### src/rtl/ahb_dma_master.sv
// AHB-Lite write master for the RCC-programmed DMA fill: descending word addresses, ascending data.
// Latency: NONSEQ on the bus the cycle after start is accepted; done one cycle after the last data phase.
// Backpressure: HREADY low holds the whole bus; `DMA_ERR_ABORT_EN enables abort on an HRESP error.
module ahb_dma_master (
    input  logic        HCLK,
    input  logic        HRESETn,
    input  logic        start,
    input  logic [5:0]  RCC_Words_N,
    input  logic [15:0] RCC_DMA_ADDR_HIGH,
    input  logic [15:0] RCC_DMA_ADDR_LOW,
    input  logic [31:0] init_data,
    input  logic        HREADY,
    input  logic        HRESP,
    output logic [31:0] HADDR,
    output logic [1:0]  HTRANS,
    output logic        HWRITE,
    output logic [2:0]  HSIZE,
    output logic [2:0]  HBURST,
    output logic [31:0] HWDATA,
    output logic        busy,
    output logic        done,
    output logic        err
);

    localparam logic [1:0] HT_IDLE   = 2'b00;
    localparam logic [1:0] HT_NONSEQ = 2'b10;
    localparam logic [1:0] HT_SEQ    = 2'b11;

    typedef enum logic [1:0] {
        S_IDLE  = 2'd0,
        S_FIRST = 2'd1,
        S_BURST = 2'd2,
        S_LAST  = 2'd3
    } state_t;

    state_t      r_state;
    logic [5:0]  r_cnt;
    logic [31:0] r_haddr;
    logic [31:0] r_data;
    logic [1:0]  r_htrans;
    logic [31:0] r_hwdata;
    logic        r_done;
    logic        r_err;

    state_t      w_state_nxt;
    logic [5:0]  w_cnt_nxt;
    logic [31:0] w_haddr_nxt;
    logic [31:0] w_data_nxt;
    logic [1:0]  w_htrans_nxt;
    logic [31:0] w_hwdata_nxt;
    logic        w_done_nxt;
    logic        w_err_nxt;
    logic        w_abort;

    // An error can only be reported while a data phase is outstanding (BURST or LAST).
`ifdef DMA_ERR_ABORT_EN
    assign w_abort = ((r_state == S_BURST) || (r_state == S_LAST)) && HRESP && !HREADY;
`else
    logic w_unused_hresp;
    assign w_unused_hresp = HRESP;
    assign w_abort        = 1'b0;
`endif

    always_ff @(posedge HCLK or negedge HRESETn) begin
        if (!HRESETn) begin
            r_state <= S_IDLE;
        end else begin
            r_state <= w_state_nxt;
        end
    end

    always_ff @(posedge HCLK or negedge HRESETn) begin
        if (!HRESETn) begin
            r_cnt    <= 6'd0;
            r_haddr  <= 32'd0;
            r_data   <= 32'd0;
            r_htrans <= HT_IDLE;
            r_hwdata <= 32'd0;
            r_done   <= 1'b0;
            r_err    <= 1'b0;
        end else begin
            r_cnt    <= w_cnt_nxt;
            r_haddr  <= w_haddr_nxt;
            r_data   <= w_data_nxt;
            r_htrans <= w_htrans_nxt;
            r_hwdata <= w_hwdata_nxt;
            r_done   <= w_done_nxt;
            r_err    <= w_err_nxt;
        end
    end

    always_comb begin
        w_state_nxt  = r_state;
        w_cnt_nxt    = r_cnt;
        w_haddr_nxt  = r_haddr;
        w_data_nxt   = r_data;
        w_htrans_nxt = r_htrans;
        w_hwdata_nxt = r_hwdata;
        w_done_nxt   = 1'b0;
        w_err_nxt    = r_err;

        if (w_abort) begin
            w_state_nxt  = S_IDLE;
            w_htrans_nxt = HT_IDLE;
            w_cnt_nxt    = 6'd0;
            w_err_nxt    = 1'b1;
            w_done_nxt   = 1'b1;
        end else begin
            case (r_state)
                S_IDLE: begin
                    if (start) begin
                        w_err_nxt = 1'b0;
                        if (RCC_Words_N != 6'd0) begin
                            w_state_nxt  = S_FIRST;
                            w_cnt_nxt    = RCC_Words_N;
                            w_haddr_nxt  = {RCC_DMA_ADDR_HIGH, RCC_DMA_ADDR_LOW};
                            w_data_nxt   = init_data;
                            w_htrans_nxt = HT_NONSEQ;
                        end else begin
                            w_done_nxt = 1'b1;
                        end
                    end
                end
                S_FIRST, S_BURST: begin
                    // Address phase accepted: its data moves to the data phase next cycle.
                    if (HREADY) begin
                        w_hwdata_nxt = r_data;
                        w_data_nxt   = r_data + 32'd1;
                        w_cnt_nxt    = r_cnt - 6'd1;
                        if (r_cnt == 6'd1) begin
                            w_state_nxt  = S_LAST;
                            w_htrans_nxt = HT_IDLE;
                        end else begin
                            w_state_nxt  = S_BURST;
                            w_haddr_nxt  = r_haddr - 32'd1;
                            w_htrans_nxt = HT_SEQ;
                        end
                    end
                end
                S_LAST: begin
                    if (HREADY) begin
                        w_state_nxt = S_IDLE;
                        w_done_nxt  = 1'b1;
                    end
                end
                default: begin
                    w_state_nxt  = S_IDLE;
                    w_htrans_nxt = HT_IDLE;
                end
            endcase
        end
    end

    assign HADDR  = r_haddr;
    assign HTRANS = r_htrans;
    assign HWRITE = (r_htrans != HT_IDLE);
    assign HSIZE  = 3'b010;
    assign HBURST = 3'b001;
    assign HWDATA = r_hwdata;
    assign busy   = (r_state != S_IDLE);
    assign done   = r_done;
    assign err    = r_err;

endmodule
### config.mk
export PLATFORM = ihp-sg13g2
export DESIGN_NAME = ahb_dma_master
export DESIGN_NICKNAME = d
export VERILOG_FILES = /design/src/rtl/ahb_dma_master.sv
export SDC_FILE = /design/constraint.sdc
export NUM_CORES = 1
export LEC_CHECK = 0
export BUFFER_PORTS_ARGS = -buffer_cell sg13g2_buf_2
export CORE_MARGIN = 24
export CORE_UTILIZATION = 45
export DETAILED_ROUTE_END_ITERATION = 10
export PLACE_DENSITY = 0.71
export SETUP_SLACK_MARGIN = 0.2
export SYNTH_ARGS = -nofsm -noshare
export SYNTH_HDL_FRONTEND = slang
export SYNTH_SLANG_ARGS = --single-unit
### constraint.sdc
create_clock -name HCLK -period 1.9 [get_ports HCLK]
set_input_delay 0.095 -clock HCLK [delete_from_list [all_inputs] [get_ports HCLK]]
set_output_delay 0.095 -clock HCLK [all_outputs]
set_load 0.005 [all_outputs]
; Word level (Yosys, flattened, before mapping)
; Cells that the tools add are included.
[word_totals]
register_bits = 107
latch_bits = 0
ram_bits = 0
mem_bits_ro = 0
in_bits = 75
out_inout_bits = 76
wordCells = 57
memories = 0
[op_classes]
add_sub_neg = 3
multipliers = 0
div_mod_pow = 0
order_cmp = 0
eq_ne = 9
shift = 0
mux = 28
bitwise_logic = 0
reduce_logical = 10
[ops]
columns = operator, count
row1 = $mux W32, 7
row2 = $pmux W32 S2, 2
row3 = $add A32 B1 Y32 const B, 1
row4 = $sub A32 B1 Y32 const B, 1
row5 = $mux W6, 3
row6 = $mux W2, 8
row7 = $pmux W6 S2, 1
row8 = $ne A2 B2 Y1 const B, 5
row9 = $reduce_and A4 Y1, 2
row10 = $eq A6 B1 Y1 const B, 1
row11 = $pmux W2 S3, 1
row12 = $reduce_bool A2 Y1, 3
row13 = $reduce_bool A6 Y1, 1
row14 = $sub A6 B1 Y6 const B, 1
row15 = $reduce_and A5 Y1, 1
row16 = $eq A2 B2 Y1 const B, 2
row17 = $mux W1, 4
row18 = $pmux W2 S2, 1
row19 = $eq A2 B1 Y1 const B, 1
row20 = $logic_not A2 Y1, 1
row21 = $pmux W1 S2, 1
row22 = $reduce_and A2 Y1, 1
row23 = $reduce_or A2 Y1, 1

; Longest topological paths before layout
; Gate-level depths: netlist (run 1).
[depth]
ltp_word = 4
mapped_depth = 11
ltp_nobuf = 7

; Worst setup path before layout (run 1)
; Ideal clock, no wire load.
[synth_timing]
path_type = reg2reg
startpoint = register r_haddr[0] (netlist: HADDR[0])
endpoint = register r_haddr[27] (netlist: HADDR[27])
setup_ns = 0.132
arrival_ns = 1.292
required_ns = 1.768
slack_ns = 0.477
path_stages_with_launch = 9
path_buffers = 2
synth_period_minus_slack_ns = 1.423
cell_sequence = dfrbpq_1 -> nor4_2 -> nand2_1 -> buf_1 -> or3_1 -> buf_1 -> nor3_1 -> a21o_1 -> nand4_1
[synth_between]
elab_chain_cells = 4
[synth_rtl]
columns = item, line
row1 = from (decl), 38  ; logic [31:0] r_haddr;
row2 = from (signal assigned), 83  ; r_haddr <= w_haddr_nxt;
row3 = $sub A32 B1 Y32, 135  ; w_haddr_nxt = r_haddr - 32'd1;
row4 = $mux W32, 130  ; if (r_cnt == 6'd1) begin
row5 = $mux W32, 126  ; if (HREADY) begin
row6 = $pmux W32 S2, 109  ; case (r_state)
; No other way between the ends. The select of a mux whose other input is x is not followed.
; A chain may end at the register's enable or synchronous reset.

; Worst setup path after layout (run 1)
[layout_timing]
startpoint = register r_haddr[4] (netlist: HADDR[4])
endpoint = register r_haddr[27] (netlist: HADDR[27])
; The elaborated chain is that of the path after synthesis.

==> reports/summary.txt, run 1 <==
Starting Density - 46.1%
Routed len/inst - 29.1 µm
Metal4 WL - 934 µm
DP HPWL - 22,800 µm
Post-Route Skew - 0.00988 ns
Post-synth top flop - dfrbpq_1
Outcome - finished with violations
Setup Total Neg Slack - 0 ns
Final min period - 1.58 ns
WP data arrival - 1.75 ns
Final Hold Fails - 0
Mapped Area - 0.0113 mm²
Part of the power in the clock network - 16.8%
Drt drc - 0
Reg2Reg Capture Point - HADDR[27]
Worst path max stage delay - 0.31 ns
Sw frac - 33.6%
Seq cells post-synth - 107
Share of cells above drive strength 1 - 18.1%
Area Overhead vs Synth - 22.7%
Max transition margin - 82.1%
Worst-path clk slew - 0.03 ns
Worst reg2reg path depth - 6
Dpl cells - 938
Core area - 0.0245 mm²
Die Area - 0.0427 mm²
WL Metal3 - 13,600 µm
P_leak - 0.746 µW
Crit Path Category - flop to flop
Die H - 207 µm
Total I/O pin count - 151
Diode count - 0
Max-fanout violation count - 1
Hold wc startpoint - RCC_DMA_ADDR_HIGH[13]
Internal - 7610 µW
First-pass DRT Iterations - 4
Syn Inst Count - 767
PnR worst setup slack - 0.316 ns
PD cells - 825 mW/mm²
Max Cap Viol - 0
Total CTS buffers - 17
I/O Buffers - 142
Global Route Usage Sum - 8.83%
DR vias/cell - 6.37
Worst slack at placement - 0.305 ns
Warnings from Yosys - 1
# Taps - 0
Antenna-violating nets left - 0
Endpoints failing setup - 0
Largest net degree at the start of global routing - 17
Vias in the first global route - 6,271
Unrepaired setup endpoints after global routing - true
DRT Metal2 WL - 14,000 µm
Crit start category - flop
Worst VDD drop - 10,000 µV
Flop pwr share - 45.2%
Critical path's slowest cell - nor4_1
Fmax - 631 MHz
H-tree Lvls - 4
Hold path depth - 3
Top layer reached by signal wires - Metal4
Die Width - 207 µm
Synthesized area per cell - 14.8 µm²
Worst Path Required - 2.07 ns
NumNets Final - 1,051
Flop-to-flop setup slack - 0.32 ns
Initial antenna violation count - 0
Count of non-filler cells in the finished layout - 979
Crit share post-route - 83.4%
Slew @ Worst Pin - 0.448 ns
Sequential area share after synthesis - 46.3%
Max-slew violations - 0
DRT iter0 DRCs - 387
Worst Hold End - HADDR[29]
Part of the power in combinational logic - 38.0%
Worst skew pair latency - 0.30 ns
First-pass GRT wire length - 42,700 µm
Total grt overflow - 0
Routed via count - 6,241
CTS tree - built
Clock buffer depth - 2
Hold Path Class - input pin to flop
Setup crit end kind - flop
Site Rows - 41
Worst path cell trace - nor4_1, nand2_1, or3_1, nor3_1, a21o_1, nand4_1
Root buffer cell - buf_8
Count of unique library cells instantiated by Yosys - 31
Final wirelength - 28,500 µm
R2r startpoint - HADDR[4]
Max FO, Critical Path - 8
P_sw - 3850 µW
Gp weighted congestion - 0.550
Clk sink count - 107
Failing checks - max-fanout violations
Fillers - 1,391
==> placed cells by master, fill, tap and decap left out <==
master and count:
buf_2 149, o21ai_1 125, dfrbpq_1 107, buf_1 91, a21oi_1 70, nand2_1 65
nor2_1 51, inv_1 41, nand3_1 37, nor3_1 31, a22oi_1 26, and2_1 24
mux2_1 19, nand4_1 17, buf_16 16, a21o_1 14, a221oi_1 14, dlygate4sd3_1 13
or2_1 12, nand2b_1 7, nor2b_1 6, nor4_2 6, nor4_1 5, and4_1 5
tielo 5, and3_1 4, nand3b_1 4, or3_1 3, or4_1 3, nor3_2 2
tiehi 2, buf_8 2, xor2_1 1, nor2_2 1, buf_4 1
==> worst max-delay path: cells and delay by family, from the launching register on <==
kind	cells	cell delay (ns)
AO/OA/AOI/OAI	1	0.14
flip-flops	1	0.21
AND/OR/NAND/NOR	5	1.11
==> metal layers <==
layer,GRT usage [%],up-vias
Metal3,15.1,177
Metal5,0,-
Metal1,-,3225
Metal2,20.8,2839
Metal4,0,0
==> stage by stage <==
step                      power (µW)  hold WS (ns)  cell area [µm²]  util (%)
after detailed placement        9500         0.275            12800      52.2
after global placement          9410         0.270            12800      52.2
after global routing           12200      0.000796            13900      56.6
after floorplan                 7810         0.192            11400         -
final                          11500        0.0166            13900      56.6
after CTS                      11500       0.00110            13800      56.2
==> power by group through the flow <==
stage	logic [µW]	registers, µW	clock network [µW]
CTS	4340	5180	1950
finish	4360	5170	1930
global placement	4240	5170	0
global route	4870	5300	2040
detailed placement	4300	5200	0
floorplan	2800	5010	0
==> registers in the layout, summed over array words and instances, names as in the netlist <==
register  cells
done          1
r_data       32
r_cnt         6
r_state       2
HADDR        32
HTRANS        2
HWDATA       32
==> cell type report <==
cell class	instances	area, µm²	share of cell area, %
clock buffers	17	749	5.39
clock inverters	5	27.2	0.196
inverters	36	196	1.41
multi-input cells	552	5370	38.6
flip-flops and latches	107	5240	37.7
tie cells	7	50.8	0.366
repair buffers	255	2260	16.3
==> Yosys cell counts (5+ instances only) <==
| library cell | count | area (µm²) |
|---|---|---|
| nand3_1 | 37 | 336 |
| buf_1 | 60 | 435 |
| a221oi_1 | 14 | 203 |
| a21o_1 | 14 | 178 |
| and2_1 | 24 | 218 |
| nor4_1 | 8 | 87.1 |
| nor2_1 | 52 | 377 |
| nor2b_1 | 6 | 54.4 |
| nand4_1 | 17 | 185 |
| mux2_1 | 19 | 345 |
| or2_1 | 12 | 109 |
| nand2b_1 | 7 | 63.5 |
| dfrbpq_1 | 107 | 5240 |
| nand2_1 | 65 | 472 |
| nor3_1 | 31 | 281 |
| inv_1 | 36 | 196 |
| o21ai_1 | 125 | 1130 |
| a21oi_1 | 70 | 635 |
| and4_1 | 5 | 72.6 |
| a22oi_1 | 26 | 282 |
| buf_2 | 9 | 81.6 |
==> how the worst max path moves through the flow <==
stage / start / to / slack (ns) / depth (start not counted)
final: HADDR[4] / HADDR[27] / 0.32 / 6
after global routing: r_state[1] / HADDR[27] / 0.18 / 8
after CTS: r_data[0] / r_data[31] / 0.25 / 6
after detailed placement: r_data[0] / r_data[31] / 0.31 / 6
after global placement: r_data[6] / r_data[31] / 0.31 / 6
after floorplan: HADDR[0] / HADDR[27] / 0.48 / 8
==> repair_timing <==
| item | 4_1_cts | 5_1_grt |
|---|---|---|
| hold buffers | 13 | 0 |
| gates resized for setup | 0 | 5 |
| setup buffers | 0 | 6 |
| setup endpoints to repair | 0 | 17 |
| hold endpoints to repair | 13 | 0 |
==> cells by family (layout without fill, tap and decap cells) <==
logic type | Yosys count | in the layout | synth area share (%)
and+or+nand+nor | 283 | 283 | 22.4
AOI/OAI and AO/OA | 249 | 249 | 21.5
other | 2 | 7 | 0.128
xor gates and xnor gates | 1 | 1 | 0.128
buffers and inverters | 106 | 313 | 6.51
muxes | 19 | 19 | 3.05
DFF | 107 | 107 | 46.3
Power figures use the tool's default switching activity.
==> run 2: changes to the inputs <==
--- a/config.mk
+++ b/config.mk
@@ -9,7 +9,7 @@
 export CORE_MARGIN = 24
 export CORE_UTILIZATION = 45
 export DETAILED_ROUTE_END_ITERATION = 10
-export PLACE_DENSITY = 0.71
+export PLACE_DENSITY = 0.73
 export SETUP_SLACK_MARGIN = 0.2
 export SYNTH_ARGS = -nofsm -noshare
 export SYNTH_HDL_FRONTEND = slang
==> constraint.sdc (replaced) <==
create_clock -name HCLK -period 1.4 [get_ports HCLK]
set_input_delay 0.07 -clock HCLK [delete_from_list [all_inputs] [get_ports HCLK]]
set_output_delay 0.07 -clock HCLK [all_outputs]
set_load 0.005 [all_outputs]
==> run 2 against run 1 <==
The run still ends with max-fanout violations unresolved. Critical endpoint is now r_data[17]. Clock skew up 0.00050 ns. Sequential share of layout area is 5.5 points lower. First-iteration DRC count is 13% higher. Critical path type unchanged. Design area grew 18%. Final cell count up 17%. Routed wire length increased by 12%. Critical path depth rose by 4. Die area unchanged. Largest cell class unchanged. Clock power increased by 40%. Via count rose by 15%.
==> reports/summary.txt, run 2 (synthesized netlist as in run 1, its figures left out) <==
Outcome - finished with violations
Failing checks - max-fanout violations
Gp weighted congestion - 0.557 (+1.3%)
Top Usage Layer GRT - Metal2
Clock buffer depth - 2 (unchanged)
Diode count - 0 (unchanged)
Endpoints failing setup - 0 (unchanged)
Cell area after layout - 0.0164 mm² (+18%)
# Taps - 0 (unchanged)
Most common cell after layout, fill and taps aside - buf_2
Total CTS buffers - 17 (unchanged)
First-pass GRT wire length - 45,800 µm (+7.2%)
Root buffer cell - buf_8
P_leak - 0.650 µW (-13%)
Max Cap Viol - 0 (unchanged)
Critical path's slowest cell - dfrbpq_2
Count of non-filler cells in the finished layout - 1,146 (+17%)
Fmax - 719 MHz (+14%)
DRT iter0 DRCs - 439 (+13%)
Die Area - 0.0427 mm² (unchanged)
Crit Path Category - flop to flop
Max transition margin - 90.3% (+8.2 points)
Worst-path clk slew - 0.03 ns (about the same)
Hold Path Class - input pin to flop
WP data arrival - 1.56 ns (-0.19 ns)
DP HPWL - 23,700 µm (+3.9%)
Setup crit end kind - flop
NumNets Final - 1,210 (+15%)
Fin Hold WS - 0.00805 ns (-0.00855 ns)
Crit share post-route - 99.4% (+16 points)
H-tree Lvls - 4 (unchanged)
Dpl cells - 1,008 (+7.5%)
Die Width - 207 µm (unchanged)
Vias in the first global route - 6,755 (+7.7%)
Worst path cell trace - nand4_1, buf_2, nor4_2, buf_2, buf_1, buf_1, nand3_1, a21o_1, o21ai_1, a21oi_1
Worst VDD drop - 19,700 µV (+97%)
Max-slew violations - 0 (unchanged)
Worst skew pair latency - 0.30 ns (about the same)
Metal4 global-route usage - 0.177% (+0.18 points)
Unrepaired setup endpoints after global routing - true
Global Route Usage Sum - 9.36% (+0.53 points)
Crit start category - flop
Placed Area - 0.0135 mm² (+5.3%)
GR Util Metal2 - 23.2% (+2.4 points)
Share of cells above drive strength 1 - 31.1% (+13 points)
Starting Density - 46.1% (unchanged)
First-pass DRT Iterations - 4 (unchanged)
Die H - 207 µm (unchanged)
CTS tree - built
Final min period - 1.39 ns (-0.193 ns)
Routed via count - 7,154 (+15%)
Clk sink count - 107 (unchanged)
Routed len/inst - 27.9 µm (-4.0%)
Final Hold Fails - 0 (unchanged)
Max-fanout violation count - 1 (unchanged)
Initial antenna violation count - 0 (unchanged)
Metal3 usage - 14.9% (-0.17 points)
Total grt overflow - 0 (unchanged)
Most frequent cells in the layout - buf_2 (198), buf_1 (157), o21ai_1 (125)
Worst Path Required - 1.57 ns (-0.50 ns)
Slew @ Worst Pin - 0.243 ns (-0.205 ns)
Post-layout util - 66.7% (+10 points)
Total I/O pin count - 151 (unchanged)
Post-Route Skew - 0.0104 ns (+0.000500 ns)
Setup Total Neg Slack - 0 ns (unchanged)
Max FO, Critical Path - 4 (-4)
Largest net degree at the start of global routing - 17 (unchanged)
Antenna-violating nets left - 0 (unchanged)
Site Rows - 41 (unchanged)
I/O Buffers - 142 (unchanged)
Drt drc - 0 (unchanged)
DR vias/cell - 6.24 (-2.1%)
Final wirelength - 32,000 µm (+12%)
Worst path max stage delay - 0.19 ns (-0.12 ns)
Area Overhead vs Synth - 44.5%
Core area - 0.0245 mm² (unchanged)
PD cells - 1110 mW/mm² (+34%)
-- run 2: changes by cell type in the layout (fill, tap and decap cells not counted), sizes merged --
cell and change:
dlygate4sd3 +10, buf +157
-- run 2: area by class of cell --
class	count	area [µm²]
Timing Repair Buffer	414	4300
Fill cell	1177	8180
Clock buffer	25	807
Multi-Input combinational cell	552	5710
Tie cell	7	50.8
Inverter	36	198
Sequential cell	107	5270
Clock inverter	5	27.2
-- run 2: worst max-delay path, delay by kind of cell (launching register included) --
kind,cells,cell delay [ns]
and+or+nand+nor,3,0.42
buffers and inverters,4,0.42
DFF,1,0.19
AOI/OAI and AO/OA,3,0.25
-- run 2: what timing repair did --
item | in CTS | in global routing
pin swaps | 56 | 79
endpoints found under the setup margin | 69 | 103
resized for setup | 53 | 138
hold endpoints to repair | 24 | 1
hold buffers | 22 | 1
setup buffers | 38 | 47
-- run 2: report_power, final --
part / total [µW] / switching [µW] / internal [µW]
clock network: 2710 / 922 / 1790
registers: 6890 / 644 / 6250
logic: 8490 / 4480 / 4010
total: 18100 / 6040 / 12000
-- run 2: through the flow --
step | power (µW) | setup WS, ns
6_report | 18100 | 0.00856
3_3_place_gp | 13200 | 0.0328
5_1_grt | 19100 | -0.0569
3_5_place_dp | 13400 | -0.000649
4_1_cts | 16500 | 0.0564
2_1_floorplan | 11000 | 0.0636
-- run 2: per-layer routing --
layer / part of all wire (%) / wire length (µm)
Metal3: 44 / 14100
Metal4: 4.6 / 1470
Metal2: 51 / 16400
Metal5: 0.11 / 36
-- run 2: path summary, 6_finish.rpt --
check | slack, ns | end | cells past startpoint | from
setup / recovery | 0.009 | r_data[17] | 10 | r_data[6]
hold / removal | 0.008 | r_cnt[1] | 3 | RCC_Words_N[1]
setup reg to reg | 0.009 | r_data[17] | 10 | r_data[6]
hold reg to reg | 0.28 | HWDATA[11] | 2 | HWDATA[11]
max in group asynchronous | 0.54 | HADDR[1] | 4 | HRESETn
min in group asynchronous | 0.36 | HADDR[9] | 2 | HRESETn
==> run 3: changes to the inputs <==
--- a/config.mk
+++ b/config.mk
@@ -10,7 +10,7 @@
 export CORE_UTILIZATION = 45
 export DETAILED_ROUTE_END_ITERATION = 10
 export PLACE_DENSITY = 0.73
-export SETUP_SLACK_MARGIN = 0.2
+export SETUP_SLACK_MARGIN = 0.5
 export SYNTH_ARGS = -nofsm -noshare
 export SYNTH_HDL_FRONTEND = slang
 export SYNTH_SLANG_ARGS = --single-unit
==> run 3 against run 2 <==
The flow finishes with violations (max-fanout violations, negative setup slack). Register-to-register slack worse by 0.03 ns. Via count increased by 5.5%. Total power increased by 11%. Highest routed layer is now Metal4. Clock skew up 0.015 ns. Sequential cell count is the same. Clock power rose by 1%. Count of clock-buffer cells in the layout rose by 2.
==> reports/summary.txt, run 3 (synthesized netlist as in run 1, its figures left out) <==
Outcome - finished with violations
Failing checks - max-fanout violations, negative setup slack
Worst Path Required - 1.60 ns (+0.03 ns)
Root buffer cell - buf_8
CTS tree - built
Max-fanout violation count - 1 (unchanged)
Unrepaired setup endpoints after global routing - true
WP data arrival - 1.62 ns (+0.06 ns)
Critical path's slowest cell - nand4_1
Area of the multi-input gates - 0.00586 mm² (+2.6%)
Total I/O pin count - 151 (unchanged)
Hold path depth - 3 (unchanged)
Flop pwr share - 34.8% (-3.3 points)
Fillers - 1,039 (-12%)
Crit share post-route - 102% (+2.5 points)
Worst slack at placement - 0.0246 ns (+0.0252 ns)
Area Overhead vs Synth - 58.9%
Clk sink count - 107 (unchanged)
P_leak - 0.593 µW (-8.7%)
DRT Metal2 WL - 18,300 µm (+11%)
Max FO, Critical Path - 4 (unchanged)
Internal - 13,400 µW (+12%)
Crit start category - flop
First-pass GRT wire length - 50,400 µm (+10%)
PnR worst setup slack - -0.0260 ns (-0.0346 ns)
Cell area after layout - 0.0180 mm² (+9.9%)
Slew @ Worst Pin - 0.270 ns (+0.0270 ns)
Total CTS buffers - 17 (unchanged)
WL Metal3 - 14,500 µm (+2.9%)
Max transition margin - 89.2% (-1.1 points)
Worst reg2reg path depth - 9 (-1)
Hold Path Class - input pin to flop
Crit Path Category - flop to flop
Core area - 0.0245 mm² (unchanged)
First-pass DRT Iterations - 4 (unchanged)
Diode count - 0 (unchanged)
Largest net degree at the start of global routing - 17 (unchanged)
Die H - 207 µm (unchanged)
Worst-path clk slew - 0.03 ns (about the same)
Worst path cell trace - nand4_1, nor4_2, buf_2, buf_2, nand3_1, buf_1, nand2_1, a21oi_1, a21oi_1
Global Route Usage Sum - 10.4% (+1.0 points)
Fmax - 701 MHz (-2.4%)
Final Hold Fails - 0 (unchanged)
Most common cell after layout, fill and taps aside - buf_2
NumNets Final - 1,266 (+4.6%)
DRT iter0 DRCs - 661 (+51%)
Post-Route Skew - 0.0251 ns (+0.0147 ns)
Placed Area - 0.0136 mm² (+0.77%)
Die Width - 207 µm (unchanged)
Most frequent cells in the layout - buf_2 (201), buf_1 (164), o21ai_1 (125)
Starting Density - 46.1% (unchanged)
Share of cells above drive strength 1 - 35.8% (+4.7 points)
Total grt overflow - 0 (unchanged)
Final wirelength - 35,000 µm (+9.4%)
Worst skew pair latency - 0.32 ns (+0.02 ns)
Metal4 WL - 2210 µm (+51%)
Clock buffer depth - 2 (unchanged)
Routed len/inst - 29.1 µm (+4.1%)
Part of the power in the clock network - 13.7% (-1.3 points)
Register area - 0.00529 mm² (+0.34%)
Part of the power in combinational logic - 51.5% (+4.6 points)
Final min period - 1.43 ns (+0.0346 ns)
Gp weighted congestion - 0.553 (-0.74%)
Drt drc - 0 (unchanged)
Site Rows - 41 (unchanged)
Antenna-violating nets left - 0 (unchanged)
I/O Buffers - 142 (unchanged)
Worst path max stage delay - 0.25 ns (+0.06 ns)
Worst VDD drop - 20,400 µV (+3.7%)
P_sw - 6620 µW (+9.5%)
H-tree Lvls - 4 (unchanged)
Sw frac - 33.0% (-0.45 points)
PD cells - 1120 mW/mm² (+0.94%)
Max Cap Viol - 0 (unchanged)
Endpoints failing setup - 2 (+2)
Fin Hold WS - 0.0229 ns (+0.0149 ns)
DR vias/cell - 6.27 (+0.45%)
Initial antenna violation count - 0 (unchanged)
Routed via count - 7,550 (+5.5%)
Setup crit end kind - flop
Setup Total Neg Slack - -0.0279 ns (-0.0279 ns)
Vias in the first global route - 7,144 (+5.8%)
DP HPWL - 24,300 µm (+2.8%)
Die Area - 0.0427 mm² (unchanged)
# Taps - 0 (unchanged)
Max-slew violations - 0 (unchanged)
==> run 3: cell types whose count changed in the layout (fill, tap and decap cells not counted), sizes merged <==
cell         before  now
buf             416  456
dlygate4sd3      23   41
==> run 3: cell type report <==
cell class	count	share of cell area [%]
sequential	107	29.4
clock inverter	5	0.151
tie	7	0.282
multi-input combinational	552	32.6
inverter	36	1.17
timing repair buffer	470	31.9
clock buffer	27	4.57
==> run 3: worst paths after layout <==
path | from | to | slack [ns]
worst min register to register | HWDATA[13] | HWDATA[13] | 0.29
min in group asynchronous | HRESETn | HWDATA[7] | 0.17
worst max register to register | r_data[11] | r_data[18] | -0.03
worst max-delay path | r_data[11] | r_data[18] | -0.03
worst min-delay path | RCC_DMA_ADDR_HIGH[1] | HADDR[17] | 0.02
max in group asynchronous | HRESETn | r_data[10] | 0.85
==> run 3: power by group through the flow <==
| stage | registers [µW] | logic (µW) | clock network (µW) |
|---|---|---|---|
| 2_1_floorplan | 6860 | 4800 | 0 |
| 3_3_place_gp | 6900 | 6580 | 0 |
| 3_5_place_dp | 6930 | 6690 | 0 |
| 4_1_cts | 6940 | 8920 | 2770 |
| 5_1_grt | 7100 | 11100 | 2900 |
| 6_report | 6980 | 10300 | 2750 |
==> run 3: timing repair <==
action,CTS,global route
pin swaps,83,66
hold endpoints to repair,36,5
setup buffers,85,39
cloned,0,0
hold buffers,36,5
resized for setup,195,93
endpoints found under the setup margin,108,108
==> run 3: routing by layer <==
metal | global-route usage, % | part of all wire [%] | vias up
Metal5 | 0 | 0 | -
Metal4 | 0.177 | 6.3 | 0
Metal3 | 15.5 | 41 | 382
Metal2 | 27.2 | 52 | 3489
Metal1 | - | - | 3679
==> run 3: worst max-delay path, delay by kind of cell (launching register included) <==
family	cells	cell delay [ns]
AO/OA/AOI/OAI	2	0.14
buffers and inverters	3	0.35
flip-flops	1	0.20
AND/OR/NAND/NOR	4	0.61
==> run 3: through the flow <==
stage / std cells / total power, µW / util [%]
after floorplan: 772 / 11700 / -
after global placement: 1007 / 13500 / 55.4
after detailed placement: 1007 / 13600 / 55.4
after CTS: 1160 / 18600 / 68.9
after global routing: 1204 / 21100 / 73.3
final: 1204 / 20100 / 73.3
